===== src/rtl/uart_tx_arbiter.sv =====
// Packet-granular round-robin arbiter sharing the UART TX FIFO write port between
// the debug snapshot sender (0) and the dump sender (1). ARB_HEADER_EN prefixes each packet with a header byte.
module uart_tx_arbiter #(
  parameter logic [15:0] TIMEOUT  = 16'd1000,
  parameter logic [7:0]  HDR_BASE = 8'hA0
) (
  input  logic       clock,
  input  logic       reset,
  input  logic       req0,
  input  logic       wr0,
  input  logic [7:0] data0,
  input  logic       last0,
  output logic       gnt0,
  input  logic       req1,
  input  logic       wr1,
  input  logic [7:0] data1,
  input  logic       last1,
  output logic       gnt1,
  input  logic       fifoFull,
  output logic       fifoWrite,
  output logic [7:0] fifoData,
  output logic       busy,
  output logic       abortPulse,
  output logic       timeoutPulse
);
  localparam int NUM_REQ = 2;

  typedef enum logic [1:0] {
    IDLE,
`ifdef ARB_HEADER_EN
    HDR,
`endif
    BUSY
  } state_t;

  state_t state, stateNext;

  logic [NUM_REQ-1:0]      req, wr, last, gnt, gntNext;
  logic [NUM_REQ-1:0][7:0] data;
  logic        own, ownNext, rrLast, rrLastNext, sel;
  logic [15:0] toCnt, toCntNext;
  logic        abortNext, timeoutNext;
  logic [7:0]  hdrByte;

  assign req  = {req1, req0};
  assign wr   = {wr1, wr0};
  assign last = {last1, last0};
  assign data = {data1, data0};

  assign gnt0 = gnt[0];
  assign gnt1 = gnt[1];
  assign busy = (state != IDLE);

  // On a tie the requester that did not own the last packet wins.
  assign sel     = (req[0] & req[1]) ? ~rrLast : req[1];
  assign hdrByte = HDR_BASE | {7'd0, own};
  assign fifoData = (state == BUSY) ? data[own] : hdrByte;

  always_comb begin
    stateNext   = state;
    ownNext     = own;
    rrLastNext  = rrLast;
    gntNext     = gnt;
    toCntNext   = toCnt;
    abortNext   = 1'b0;
    timeoutNext = 1'b0;
    fifoWrite   = 1'b0;
    case (state)
      IDLE: begin
        if (|req) begin
          ownNext   = sel;
          toCntNext = 16'd0;
`ifdef ARB_HEADER_EN
          stateNext = HDR;
`else
          stateNext = BUSY;
          gntNext   = 2'b01 << sel;
`endif
        end
      end
`ifdef ARB_HEADER_EN
      HDR: begin
        fifoWrite = ~fifoFull;
        if (!req[own]) begin
          stateNext  = IDLE;
          rrLastNext = own;
        end else if (fifoWrite) begin
          stateNext = BUSY;
          gntNext   = 2'b01 << own;
          toCntNext = 16'd0;
        end
      end
`endif
      BUSY: begin
        fifoWrite = gnt[own] & wr[own] & ~fifoFull;
        if (fifoWrite && last[own]) begin
          stateNext  = IDLE;
          gntNext    = '0;
          rrLastNext = own;
        end else if (!req[own]) begin
          stateNext  = IDLE;
          gntNext    = '0;
          rrLastNext = own;
          abortNext  = 1'b1;
        end else if (TIMEOUT != 16'd0 && toCnt == TIMEOUT) begin
          stateNext   = IDLE;
          gntNext     = '0;
          rrLastNext  = own;
          timeoutNext = 1'b1;
        end else if (fifoWrite) begin
          toCntNext = 16'd0;
        end else if (!fifoFull && toCnt != TIMEOUT) begin
          // Backpressure holds the count; only requester idling advances it.
          toCntNext = toCnt + 16'd1;
        end
      end
      default: stateNext = IDLE;
    endcase
    // Reset abandons any packet in flight without a final write.
    if (reset) fifoWrite = 1'b0;
  end

  always_ff @(posedge clock) begin
    if (reset) begin
      state        <= IDLE;
      own          <= 1'b0;
      rrLast       <= 1'b1;
      gnt          <= '0;
      toCnt        <= 16'd0;
      abortPulse   <= 1'b0;
      timeoutPulse <= 1'b0;
    end else begin
      state        <= stateNext;
      own          <= ownNext;
      rrLast       <= rrLastNext;
      gnt          <= gntNext;
      toCnt        <= toCntNext;
      abortPulse   <= abortNext;
      timeoutPulse <= timeoutNext;
    end
  end
endmodule


===== config.mk =====
export PLATFORM = ihp-sg13g2
export DESIGN_NAME = uart_tx_arbiter
export DESIGN_NICKNAME = d
export VERILOG_FILES = /design/src/rtl/uart_tx_arbiter.sv
export SDC_FILE = /design/constraint.sdc
export NUM_CORES = 1
export LEC_CHECK = 0
export BUFFER_PORTS_ARGS = -buffer_cell sg13g2_buf_1
export CAP_MARGIN = 20
export CORE_UTILIZATION = 51
export DETAILED_ROUTE_END_ITERATION = 8
export PLACE_DENSITY = 0.84
export SLEW_MARGIN = 15
export SYNTH_ARGS = -nofsm -noshare
export SYNTH_HDL_FRONTEND = slang
export SYNTH_SLANG_ARGS = --single-unit

===== constraint.sdc =====
create_clock -name clock -period 1.45 [get_ports clock]
set_clock_uncertainty 0.05 [all_clocks]
set_input_delay 0.145 -clock clock [delete_from_list [all_inputs] [get_ports clock]]
set_output_delay 0.145 -clock clock [all_outputs]
set_load 0.02 [all_outputs]

# Word level (Yosys, flattened, before mapping)
# Index checks and enable logic that the tools add are counted.
# totals
reg_bits	24
latch_bits	0
mem_bits_rw	0
romBits	0
inputBits	25
memories	0
# op_classes
add_sub_neg	1
multipliers	0
n_div	0
magnitude_cmp	1
eq_ne	10
shifts	1
muxes	33
bitwise	7
reduce_logical	14
# op_table
operator	n
$mux W16	6
$pmux W16 S2	1
$mux W8	3
$add A16 B1 Y16 const B	1
$eq A16 B10 Y1 const B	1
$mux W1	16
$ne A16 B10 Y1 const B	1
$mux W2	5
$pmux W2 S2	2
$ne A2 B2 Y1 const B	3
$reduce_and A2 Y1	3
$reduce_and A6 Y1	1
$ne A4 B3 Y1 const B	1
$not A1 Y1	4
$reduce_bool A2 Y1	2
$reduce_or A4 Y1	1
$and A1 B1 Y1	3
$ne A3 B1 Y1 const B	1
$ne A3 B2 Y1 const B	1
$reduce_and A3 Y1	1
$reduce_or A3 Y1	1
$eq A2 B1 Y1 const B	1
$logic_and A1 B1 Y1	2
$logic_not A2 Y1	1
5 further kinds	5

# Longest topological paths before layout
# Gate-level depths: netlist (run 1).
# logic_depth
word_depth	9
mapped_depth	7
depth_no_buf	5

# Least setup slack after synthesis (run 1)
# No wires, ideal clock.
# synth_timing
kind	flip-flop to flip-flop
start	reg state[0]
end	reg toCnt[14]
setup_time_ns	0.122
arrival_time_ns	1.285
t_required_ns	1.278
path_slack_ns	-0.007
stages_incl_launch_ff	7
path_buffers	1
synth_period_minus_slack_ns	1.457
path_cell_list	dfrbpq_1 buf_8 and2_2 nor4_2 nand4_1 nor4_1 mux2_1
# synth_between
elab_chain_cells	3
# synth_lines
element	line_no	source
from (decl)	36	state_t state, stateNext;
from (signal assigned)	133	state <= stateNext;
$eq A2 B1 Y1 / $logic_not A2 Y1 (equally long branches)	68	case (state)
$ne A3 B1 Y1 (no source line) (tied with other cells)	n/a	
$reduce_and A6 Y1 (no source line)	n/a	
to (signal assigned)	137	toCnt <= toCntNext;
to (decl)	41	logic [15:0] toCnt, toCntNext;
# Several ways; a longest one is shown, not always the timed one.
# A chain may end at the register's enable or synchronous reset.

# Worst setup path in the final report (run 1)
# layout_timing
start	reg state[0]
end	reg toCnt[7]
# Same word-level chain as after synthesis.

==> results of run 1 <==
## layout make-up
class / count / area, sq um
Clock buffer: 5 / 72.6
Fill cell: 319 / 2050
Timing Repair Buffer: 74 / 586
Clock inverter: 1 / 5.44
Multi-Input combinational cell: 190 / 1900
Inverter: 8 / 43.5
Sequential cell: 23 / 1130
Tie cell: 23 / 167
## metrics by stage
| stage | util [%] | setup slack [ps] |
|---|---|---|
| after detailed placement | 63.0 | 50.8 |
| final | 65.5 | 91.0 |
| after global routing | 65.5 | 0.918 |
| after floorplan | - | 3.50 |
| after global placement | 63.0 | 81.5 |
| after CTS | 64.4 | 32.2 |
## critical path, stage by stage, from the launching register on
cell and delay (ps):
dfrbpq_1 240, nor3_1 110, nor4_2 200, buf_1 190
nand2_1 100, nor4_1 170, mux2_1 200
## power breakdown
part	switching [mW]	internal, mW	total [mW]
Combinational	0.133	0.0837	0.216
Clock	0.140	0.129	0.269
Sequential	0.0104	0.872	0.883
## sequential cells by signal (all words and copies together), names as in the netlist
register      count
abortPulse        1
gnt               2
timeoutPulse      1
rrLast            1
own               1
state             1
toCnt            16
## synth_stat cells, drive strengths merged
library cell,n,area share [%]
a21oi,46,13
nor2,8,1.8
buf,17,4.4
dfrbpq,23,35
nand2b,19,5.4
nand3b,1,0.40
nor4,8,3.1
tiehi,1,0.23
inv,8,1.4
nand2,38,8.6
nand4,2,0.68
nor3,11,3.1
nand3,9,2.5
a221oi,1,0.45
nor2b,3,0.85
o21ai,11,3.1
and2,4,1.2
a21o,1,0.40
mux2,18,10
or2,3,0.85
and4,6,2.7
and3,1,0.40
## logic make-up after synthesis
family	count (synthesis)
multiplexers	18
AND/OR/NAND/NOR	113
other	1
buffers and inverters	25
AO/OA/AOI/OAI	59
flip-flops	23
## what timing repair did
item	CTS	global route
endpoints found under the setup margin	0	15
gates resized for setup	0	4
setup buffers	0	5
## per-layer routing
layer	up-vias	GRT usage, %	share of wire, %
Metal5	-	0	0
Metal4	0	0	3.7
Metal3	58	10.8	41
Metal2	809	19.5	55
Metal1	994	-	-
## worst max path at each step
| stage | from | endpoint | slack, ps | depth (start not counted) |
|---|---|---|---|---|
| finish | state[0] | toCnt[7] | 90 | 6 |
| global route | toCnt[7] | toCnt[8] | 0.9 | 6 |
| CTS | toCnt[12] | toCnt[7] | 30 | 6 |
| detailed placement | toCnt[12] | toCnt[7] | 50 | 6 |
| global placement | toCnt[12] | toCnt[9] | 80 | 5 |
| floorplan | state[0] | toCnt[14] | 4 | 6 |
==> flow_metrics.env, run 1 <==
export IMPL_ys_seq_area_share_pct=35.2
export IMPL_synth_comb_area_leader="simple AND/OR/NAND/NOR gates"
export IMPL_antenna_found_initial=0
export IMPL_wl_metal2_um=3520
export IMPL_critical_path_startpoint_type="flop"
export IMPL_n_antenna_cell=0
export IMPL_synth_seq_cells=23
export IMPL_cts_num_sinks=23
export IMPL_dp_cells=313
export IMPL_synth_warnings=1
export IMPL_num_vias=1861
export IMPL_whs_ps=110
export IMPL_initial_utilization_pct=53.8
export IMPL_clockRootBuffer="buf_4"
export IMPL_drive_gt1_share_pct=6.79
export IMPL_cellPowerDensity_nw_per_um2=351
export IMPL_postPlaceCellArea_sq_um=3750
export IMPL_nWellTaps=0
export IMPL_holdPathStages=2
export IMPL_io_buffer_count=38
export IMPL_design_power_total_mw=1.37
export IMPL_clkTransAtPathRegs_ps=50
export IMPL_route_metal4_wl_um=236
export IMPL_min_period_over_period_pct=93.7
export IMPL_cap_viol_max_count=0
export IMPL_htree_levels=2
export IMPL_r2r_end="toCnt[7]"
export IMPL_overflow=0
export IMPL_whs_endpoint="own"
export IMPL_worstPathMaxFanout=7
export IMPL_hp_class="in -> reg"
export IMPL_fin_crit_ps=1360
export IMPL_totalNegativeSetupSlack_ps=0
export IMPL_synth_compound_area_share_pct=17.0
export IMPL_grtUsageTotal_pct=7.31
export IMPL_coreArea_sq_um=5950
export IMPL_synth_xor_area_share_pct=0
export IMPL_syn2layout_area_growth_pct=21.8
export IMPL_worst_pin_slew_ps=227
export IMPL_die_height_um=114
export IMPL_drt_initial_drc_count=95
export IMPL_cts_hold_buf=0
export IMPL_cp_end_kind="flop"
export IMPL_die_x_um=114
export IMPL_fin_area_sq_um=3900
export IMPL_peakVddDrop_mv=2.69
export IMPL_path_class="reg -> reg"
export IMPL_wl_um=6380
export IMPL_routedWlPerCell_um=19.7
export IMPL_num_rows=20
export IMPL_clk_latency_ps=200
export IMPL_max_freq_ghz=0.736
export IMPL_grt_max_degree=9
export IMPL_netlist_area_sq_um=3200
export IMPL_r2r_setup_slack_ps=90
export IMPL_yosys_area_share_simple_pct=31.6
export IMPL_syn_inst=239
export IMPL_r2r_cells=6
export IMPL_clock_path_buffers=2
export IMPL_pin_count=39
export IMPL_cts_buffers=5
export IMPL_layout_commonest_cell="buf_1"
export IMPL_r2r_start="state[0]"
export IMPL_cp_required_ps=1480
export IMPL_report_final_slew_viol_count=0
export IMPL_dr_pass1_iters=4
export IMPL_antenna_left=0
export IMPL_cts_tree="done"
export IMPL_dp_final_hpwl_um=5050
export IMPL_cp_arrival_ps=1390
export IMPL_ys_types=26
export IMPL_drc_errors=0
export IMPL_min_from="reset"
export IMPL_routed_via_density=5.74
export IMPL_outcome="finished clean"
export IMPL_final_cells=324
export IMPL_relSlewSlack_pct=90.9
export IMPL_gp_congestion=0.550
export IMPL_muxShareOfSynthArea_pct=10.2
export IMPL_postSynthAreaPerCell_sq_um=13.4
export IMPL_mostFrequentLayoutCells="61 x buf_1, 45 x a21oi_1, 38 x nand2_1"
export IMPL_die_area_sq_um=13100
export IMPL_setup_viol=0
export IMPL_leakagePower_nw=143
export IMPL_dr_wl_metal3_um=2620
export IMPL_grt_first_pass_wirelength_um=10800
export IMPL_fin_nets=350
export IMPL_finalHoldViolCount=0
export IMPL_fanout_violations=0
export IMPL_grt_setup_unrepaired="no"
export IMPL_grt_pass1_vias=1872
Power figures use the tool's default switching activity.
==> run 2, diff against run 1 <==
--- a/config.mk
+++ b/config.mk
@@ -5,6 +5,7 @@
 export SDC_FILE = /design/constraint.sdc
 export NUM_CORES = 1
 export LEC_CHECK = 0
+export ABC_AREA = 0
 export BUFFER_PORTS_ARGS = -buffer_cell sg13g2_buf_1
 export CAP_MARGIN = 20
 export CORE_UTILIZATION = 51
==> constraint.sdc (replaced) <==
create_clock -name clock -period 1.45 [get_ports clock]
set_clock_uncertainty 0.05 [all_clocks]
set_input_delay 0.145 -clock clock [delete_from_list [all_inputs] [get_ports clock]]
set_output_delay 0.145 -clock clock [all_outputs]
set_load 0.005 [all_outputs]
==> flow_metrics.env, run 2 (synthesis results as in run 1) <==
export IMPL_r2r_start="own"
export IMPL_n_fill_cell=339
export IMPL_outcome="finished clean"
export IMPL_clk_latency_ps=190
export IMPL_die_area_sq_um=13100
export IMPL_seq_area_sq_um=1130
export IMPL_routed_via_density=5.77
export IMPL_leakagePower_nw=139
export IMPL_postPlaceCellArea_sq_um=3760
export IMPL_routedWlPerCell_um=20.3
export IMPL_multi_input_area_sq_um=1900
export IMPL_min_from="reset"
export IMPL_cts_tree="done"
export IMPL_clock_path_buffers=2
export IMPL_final_cells=325
export IMPL_dr_wl_metal3_um=2610
export IMPL_cellPowerDensity_nw_per_um2=347
export IMPL_peakVddDrop_mv=2.86
export IMPL_drc_errors=0
export IMPL_grtUsageTotal_pct=7.35
export IMPL_critical_path_startpoint_type="flop"
export IMPL_clkTransAtPathRegs_ps=50
export IMPL_cap_viol_max_count=0
export IMPL_fin_nets=351
export IMPL_r2r_setup_slack_ps=80
export IMPL_cts_buffers=5
export IMPL_n_antenna_cell=0
export IMPL_die_height_um=114
export IMPL_wl_metal2_um=3690
export IMPL_grt_pass1_vias=1838
export IMPL_worstPathMaxFanout=7
export IMPL_num_vias=1874
export IMPL_design_power_total_mw=1.36
export IMPL_drive_gt1_share_pct=6.46
export IMPL_coreArea_sq_um=5950
export IMPL_fin_crit_ps=1370
export IMPL_cts_hold_buf=0
export IMPL_cp_end_kind="flop"
export IMPL_overflow=0
export IMPL_largestRegisters="toCnt (16), gnt (2)"
export IMPL_largest_register_ffs=16
export IMPL_max_freq_ghz=0.727
export IMPL_gp_congestion=0.552
export IMPL_clockRootBuffer="buf_4"
export IMPL_fanout_violations=0
export IMPL_regMostFlops="toCnt"
export IMPL_pin_count=39
export IMPL_r2r_end="toCnt[2]"
export IMPL_wl_um=6600
export IMPL_drt_initial_drc_count=107
export IMPL_num_rows=20
export IMPL_crit_start="own"
export IMPL_setup_viol=0
export IMPL_whs_ps=124
export IMPL_r2r_cells=7
export IMPL_place_worst_setup_slack_ps=27.1
export IMPL_antenna_found_initial=0
export IMPL_fin_area_sq_um=3920
export IMPL_min_period_over_period_pct=94.8
export IMPL_setup_ws_ps=75.1
export IMPL_route_metal4_wl_um=305
export IMPL_endpoint="toCnt[2]"
export IMPL_nWellTaps=0
export IMPL_cp_arrival_ps=1400
export IMPL_grt_first_pass_wirelength_um=10800
export IMPL_die_x_um=114
export IMPL_worst_pin_slew_ps=221
export IMPL_relSlewSlack_pct=91.2
export IMPL_htree_levels=2
export IMPL_dp_final_hpwl_um=5180
export IMPL_grt_max_degree=9
export IMPL_finalHoldViolCount=0
export IMPL_dr_pass1_iters=4
export IMPL_cts_num_sinks=23
export IMPL_syn2layout_area_growth_pct=22.3
export IMPL_antenna_left=0
export IMPL_io_buffer_count=38
export IMPL_hp_class="in -> reg"
export IMPL_initial_utilization_pct=53.8
export IMPL_cp_required_ps=1480
export IMPL_report_final_slew_viol_count=0
export IMPL_dp_cells=313
export IMPL_layout_commonest_cell="buf_1"
export IMPL_mostFrequentLayoutCells="64 x buf_1, 46 x a21oi_1, 38 x nand2_1"
export IMPL_holdPathStages=2
export IMPL_path_class="reg -> reg"
## run 2: layout make-up
cell class	count	share of cell area, %
clock inverters	1	0.139
inverters	8	1.11
tie cells	23	4.26
clock buffers	5	1.85
multi-input cells	190	48.6
flip-flops and latches	23	28.8
repair buffers	75	15.3
## run 2: worst min-delay path by stage
stage,endpoint,slack (ps)
floorplan,gnt[0],150
global placement,abortPulse,280
detailed placement,rrLast,290
CTS,own,120
global route,state[0],120
finish,gnt[0],120
## run 2: where the power goes
group | total [mW] | internal, mW | switching (mW)
Combinational | 0.207 | 0.0848 | 0.122
Sequential | 0.881 | 0.872 | 0.00898
Clock | 0.273 | 0.129 | 0.143
Total | 1.36 | 1.09 | 0.274
## run 2: timing repair
item | 4_1_cts | 5_1_grt
setup endpoints to repair | 0 | 16
setup buffers | 0 | 6
resized for setup | 0 | 5
## run 2: critical path: stages, from the launching register on
cell and delay, ps:
dfrbpq_1 220, nand3b_1 140, a21o_1 180, nor3_2 140, buf_2 140, buf_1 140, a21oi_1 110, mux2_1 130
## run 2: stage by stage
stage          util (%)  setup TNS, ps
4_1_cts            64.4              0
3_5_place_dp       63.1              0
5_1_grt            65.8          -53.2
3_3_place_gp       63.1              0
6_report           65.8              0
2_1_floorplan         -              0
## run 2: layer usage
layer / global-route usage (%) / part of all wire, %
Metal2: 20.0 / 56
Metal3: 10.5 / 39
Metal4: 0 / 4.6
Metal5: 0 / 0
==> run 3, diff against run 2 <==
--- a/config.mk
+++ b/config.mk
@@ -8,9 +8,9 @@
 export ABC_AREA = 0
 export BUFFER_PORTS_ARGS = -buffer_cell sg13g2_buf_1
 export CAP_MARGIN = 20
-export CORE_UTILIZATION = 51
+export CORE_UTILIZATION = 30
 export DETAILED_ROUTE_END_ITERATION = 8
-export PLACE_DENSITY = 0.84
+export PLACE_DENSITY = 0.56
 export SLEW_MARGIN = 15
 export SYNTH_ARGS = -nofsm -noshare
 export SYNTH_HDL_FRONTEND = slang
==> flow_metrics.env, run 3 (synthesis results as in run 1) <==
export IMPL_peakVddDrop_mv=7.84
export IMPL_pin_count=39
export IMPL_drc_errors=0
export IMPL_cts_tree="done"
export IMPL_critical_path_startpoint_type="flop"
export IMPL_htree_levels=2
export IMPL_drt_initial_drc_count=84
export IMPL_whs_ps=124
export IMPL_overflow=0
export IMPL_cellPowerDensity_nw_per_um2=351
export IMPL_path_class="reg -> reg"
export IMPL_clock_path_buffers=2
export IMPL_cts_buffers=5
export IMPL_dr_pass1_iters=4
export IMPL_min_period_over_period_pct=92.7
export IMPL_antenna_found_initial=0
export IMPL_dp_final_hpwl_um=5290
export IMPL_die_area_sq_um=19100
export IMPL_largest_register_ffs=16
export IMPL_r2r_start="toCnt[8]"
export IMPL_cp_required_ps=1490
export IMPL_min_from="reset"
export IMPL_fin_util_pct=38.8
export IMPL_leakagePower_nw=398
export IMPL_antenna_left=0
export IMPL_busiest_layer="Metal2"
export IMPL_regMostFlops="toCnt"
export IMPL_grtUsageTotal_pct=4.84
export IMPL_hp_class="in -> reg"
export IMPL_io_buffer_count=38
export IMPL_nWellTaps=0
export IMPL_crit_start="toCnt[8]"
export IMPL_totalNegativeSetupSlack_ps=0
export IMPL_n_antenna_cell=0
export IMPL_initial_utilization_pct=31.7
export IMPL_coreArea_sq_um=10100
export IMPL_num_vias=1815
export IMPL_design_power_total_mw=1.37
export IMPL_gr_usage_metal2_pct=12.6
export IMPL_num_rows=26
export IMPL_grt_setup_unrepaired="no"
export IMPL_final_cells=325
export IMPL_relSlewSlack_pct=92.8
export IMPL_use_metal3_pct=7.35
export IMPL_report_final_slew_viol_count=0
export IMPL_routed_via_density=5.58
export IMPL_grt_first_pass_wirelength_um=11000
export IMPL_worst_pin_slew_ps=180
export IMPL_fin_crit_ps=1340
export IMPL_wl_um=6680
export IMPL_grt_max_degree=9
export IMPL_gp_congestion=0.545
export IMPL_clockRootBuffer="buf_4"
export IMPL_max_freq_ghz=0.744
export IMPL_clk_latency_ps=200
export IMPL_cap_viol_max_count=0
export IMPL_finalHoldViolCount=0
export IMPL_outcome="finished clean"
export IMPL_largestRegisters="toCnt (16), gnt (2)"
export IMPL_cp_end_kind="flop"
export IMPL_cts_num_sinks=23
export IMPL_n_fill_cell=666
export IMPL_worstPathMaxFanout=4
export IMPL_routedWlPerCell_um=20.6
export IMPL_fanout_violations=0
export IMPL_clkTransAtPathRegs_ps=50
export IMPL_die_height_um=138
export IMPL_layout_commonest_cell="buf_1"
export IMPL_cp_arrival_ps=1380
export IMPL_die_x_um=138
export IMPL_dp_cells=316
export IMPL_mostFrequentLayoutCells="63 x buf_1, 45 x a21oi_1, 38 x nand2_1"
export IMPL_setup_viol=0
export IMPL_fin_nets=351
export IMPL_drive_gt1_share_pct=7.08
export IMPL_grt_pass1_vias=1858
export IMPL_metal4_usage_pct=0.0974
export IMPL_syn2layout_area_growth_pct=22.2
-- run 3: power by group --
group | total, mW | switching (mW) | internal (mW)
clock | 0.283 | 0.153 | 0.130
combinational | 0.208 | 0.121 | 0.0872
sequential | 0.881 | 0.00939 | 0.872
-- run 3: metrics by stage --
step	worst slack, ps	instance area (sq um)
after global routing	1.77	3910
after global placement	43.8	3770
after CTS	15.0	3880
after detailed placement	19.9	3770
final	105	3910
after floorplan	46.9	3360
-- run 3: final cells by class --
type	instances	area, sq um	share of cell area (%)
multi-input combinational	190	1900	48.5
clock buffer	5	72.6	1.85
clock inverter	1	5.44	0.139
sequential	23	1130	28.8
timing repair buffer	75	595	15.2
inverter	8	45.4	1.16
tie	23	167	4.27
-- run 3: final timing paths --
path	slack (ps)	cells past startpoint	end
min	120	2	own
max	110	6	toCnt[9]
min reg2reg	300	2	rrLast
max reg2reg	110	6	toCnt[9]
-- run 3: per-layer routing --
layer / wire (um) / vias up
Metal5: 0 / -
Metal2: 3700 / 792
Metal3: 2910 / 18
Metal1: - / 1005
Metal4: 67 / 0
-- run 3: repair_timing --
item / 4_1_cts / 5_1_grt
hold buffers: 0 / 0
pin swaps: 1 / 1
setup buffers: 2 / 1
resized for setup: 0 / 8
endpoints found under the setup margin: 1 / 23
-- run 3: worst max-delay path, stage by stage (launching register included) --
cell	delay [ps]
dfrbpq_1	210
and4_1	220
and4_1	220
a221oi_1	100
buf_2	130
o21ai_1	130
mux2_1	180
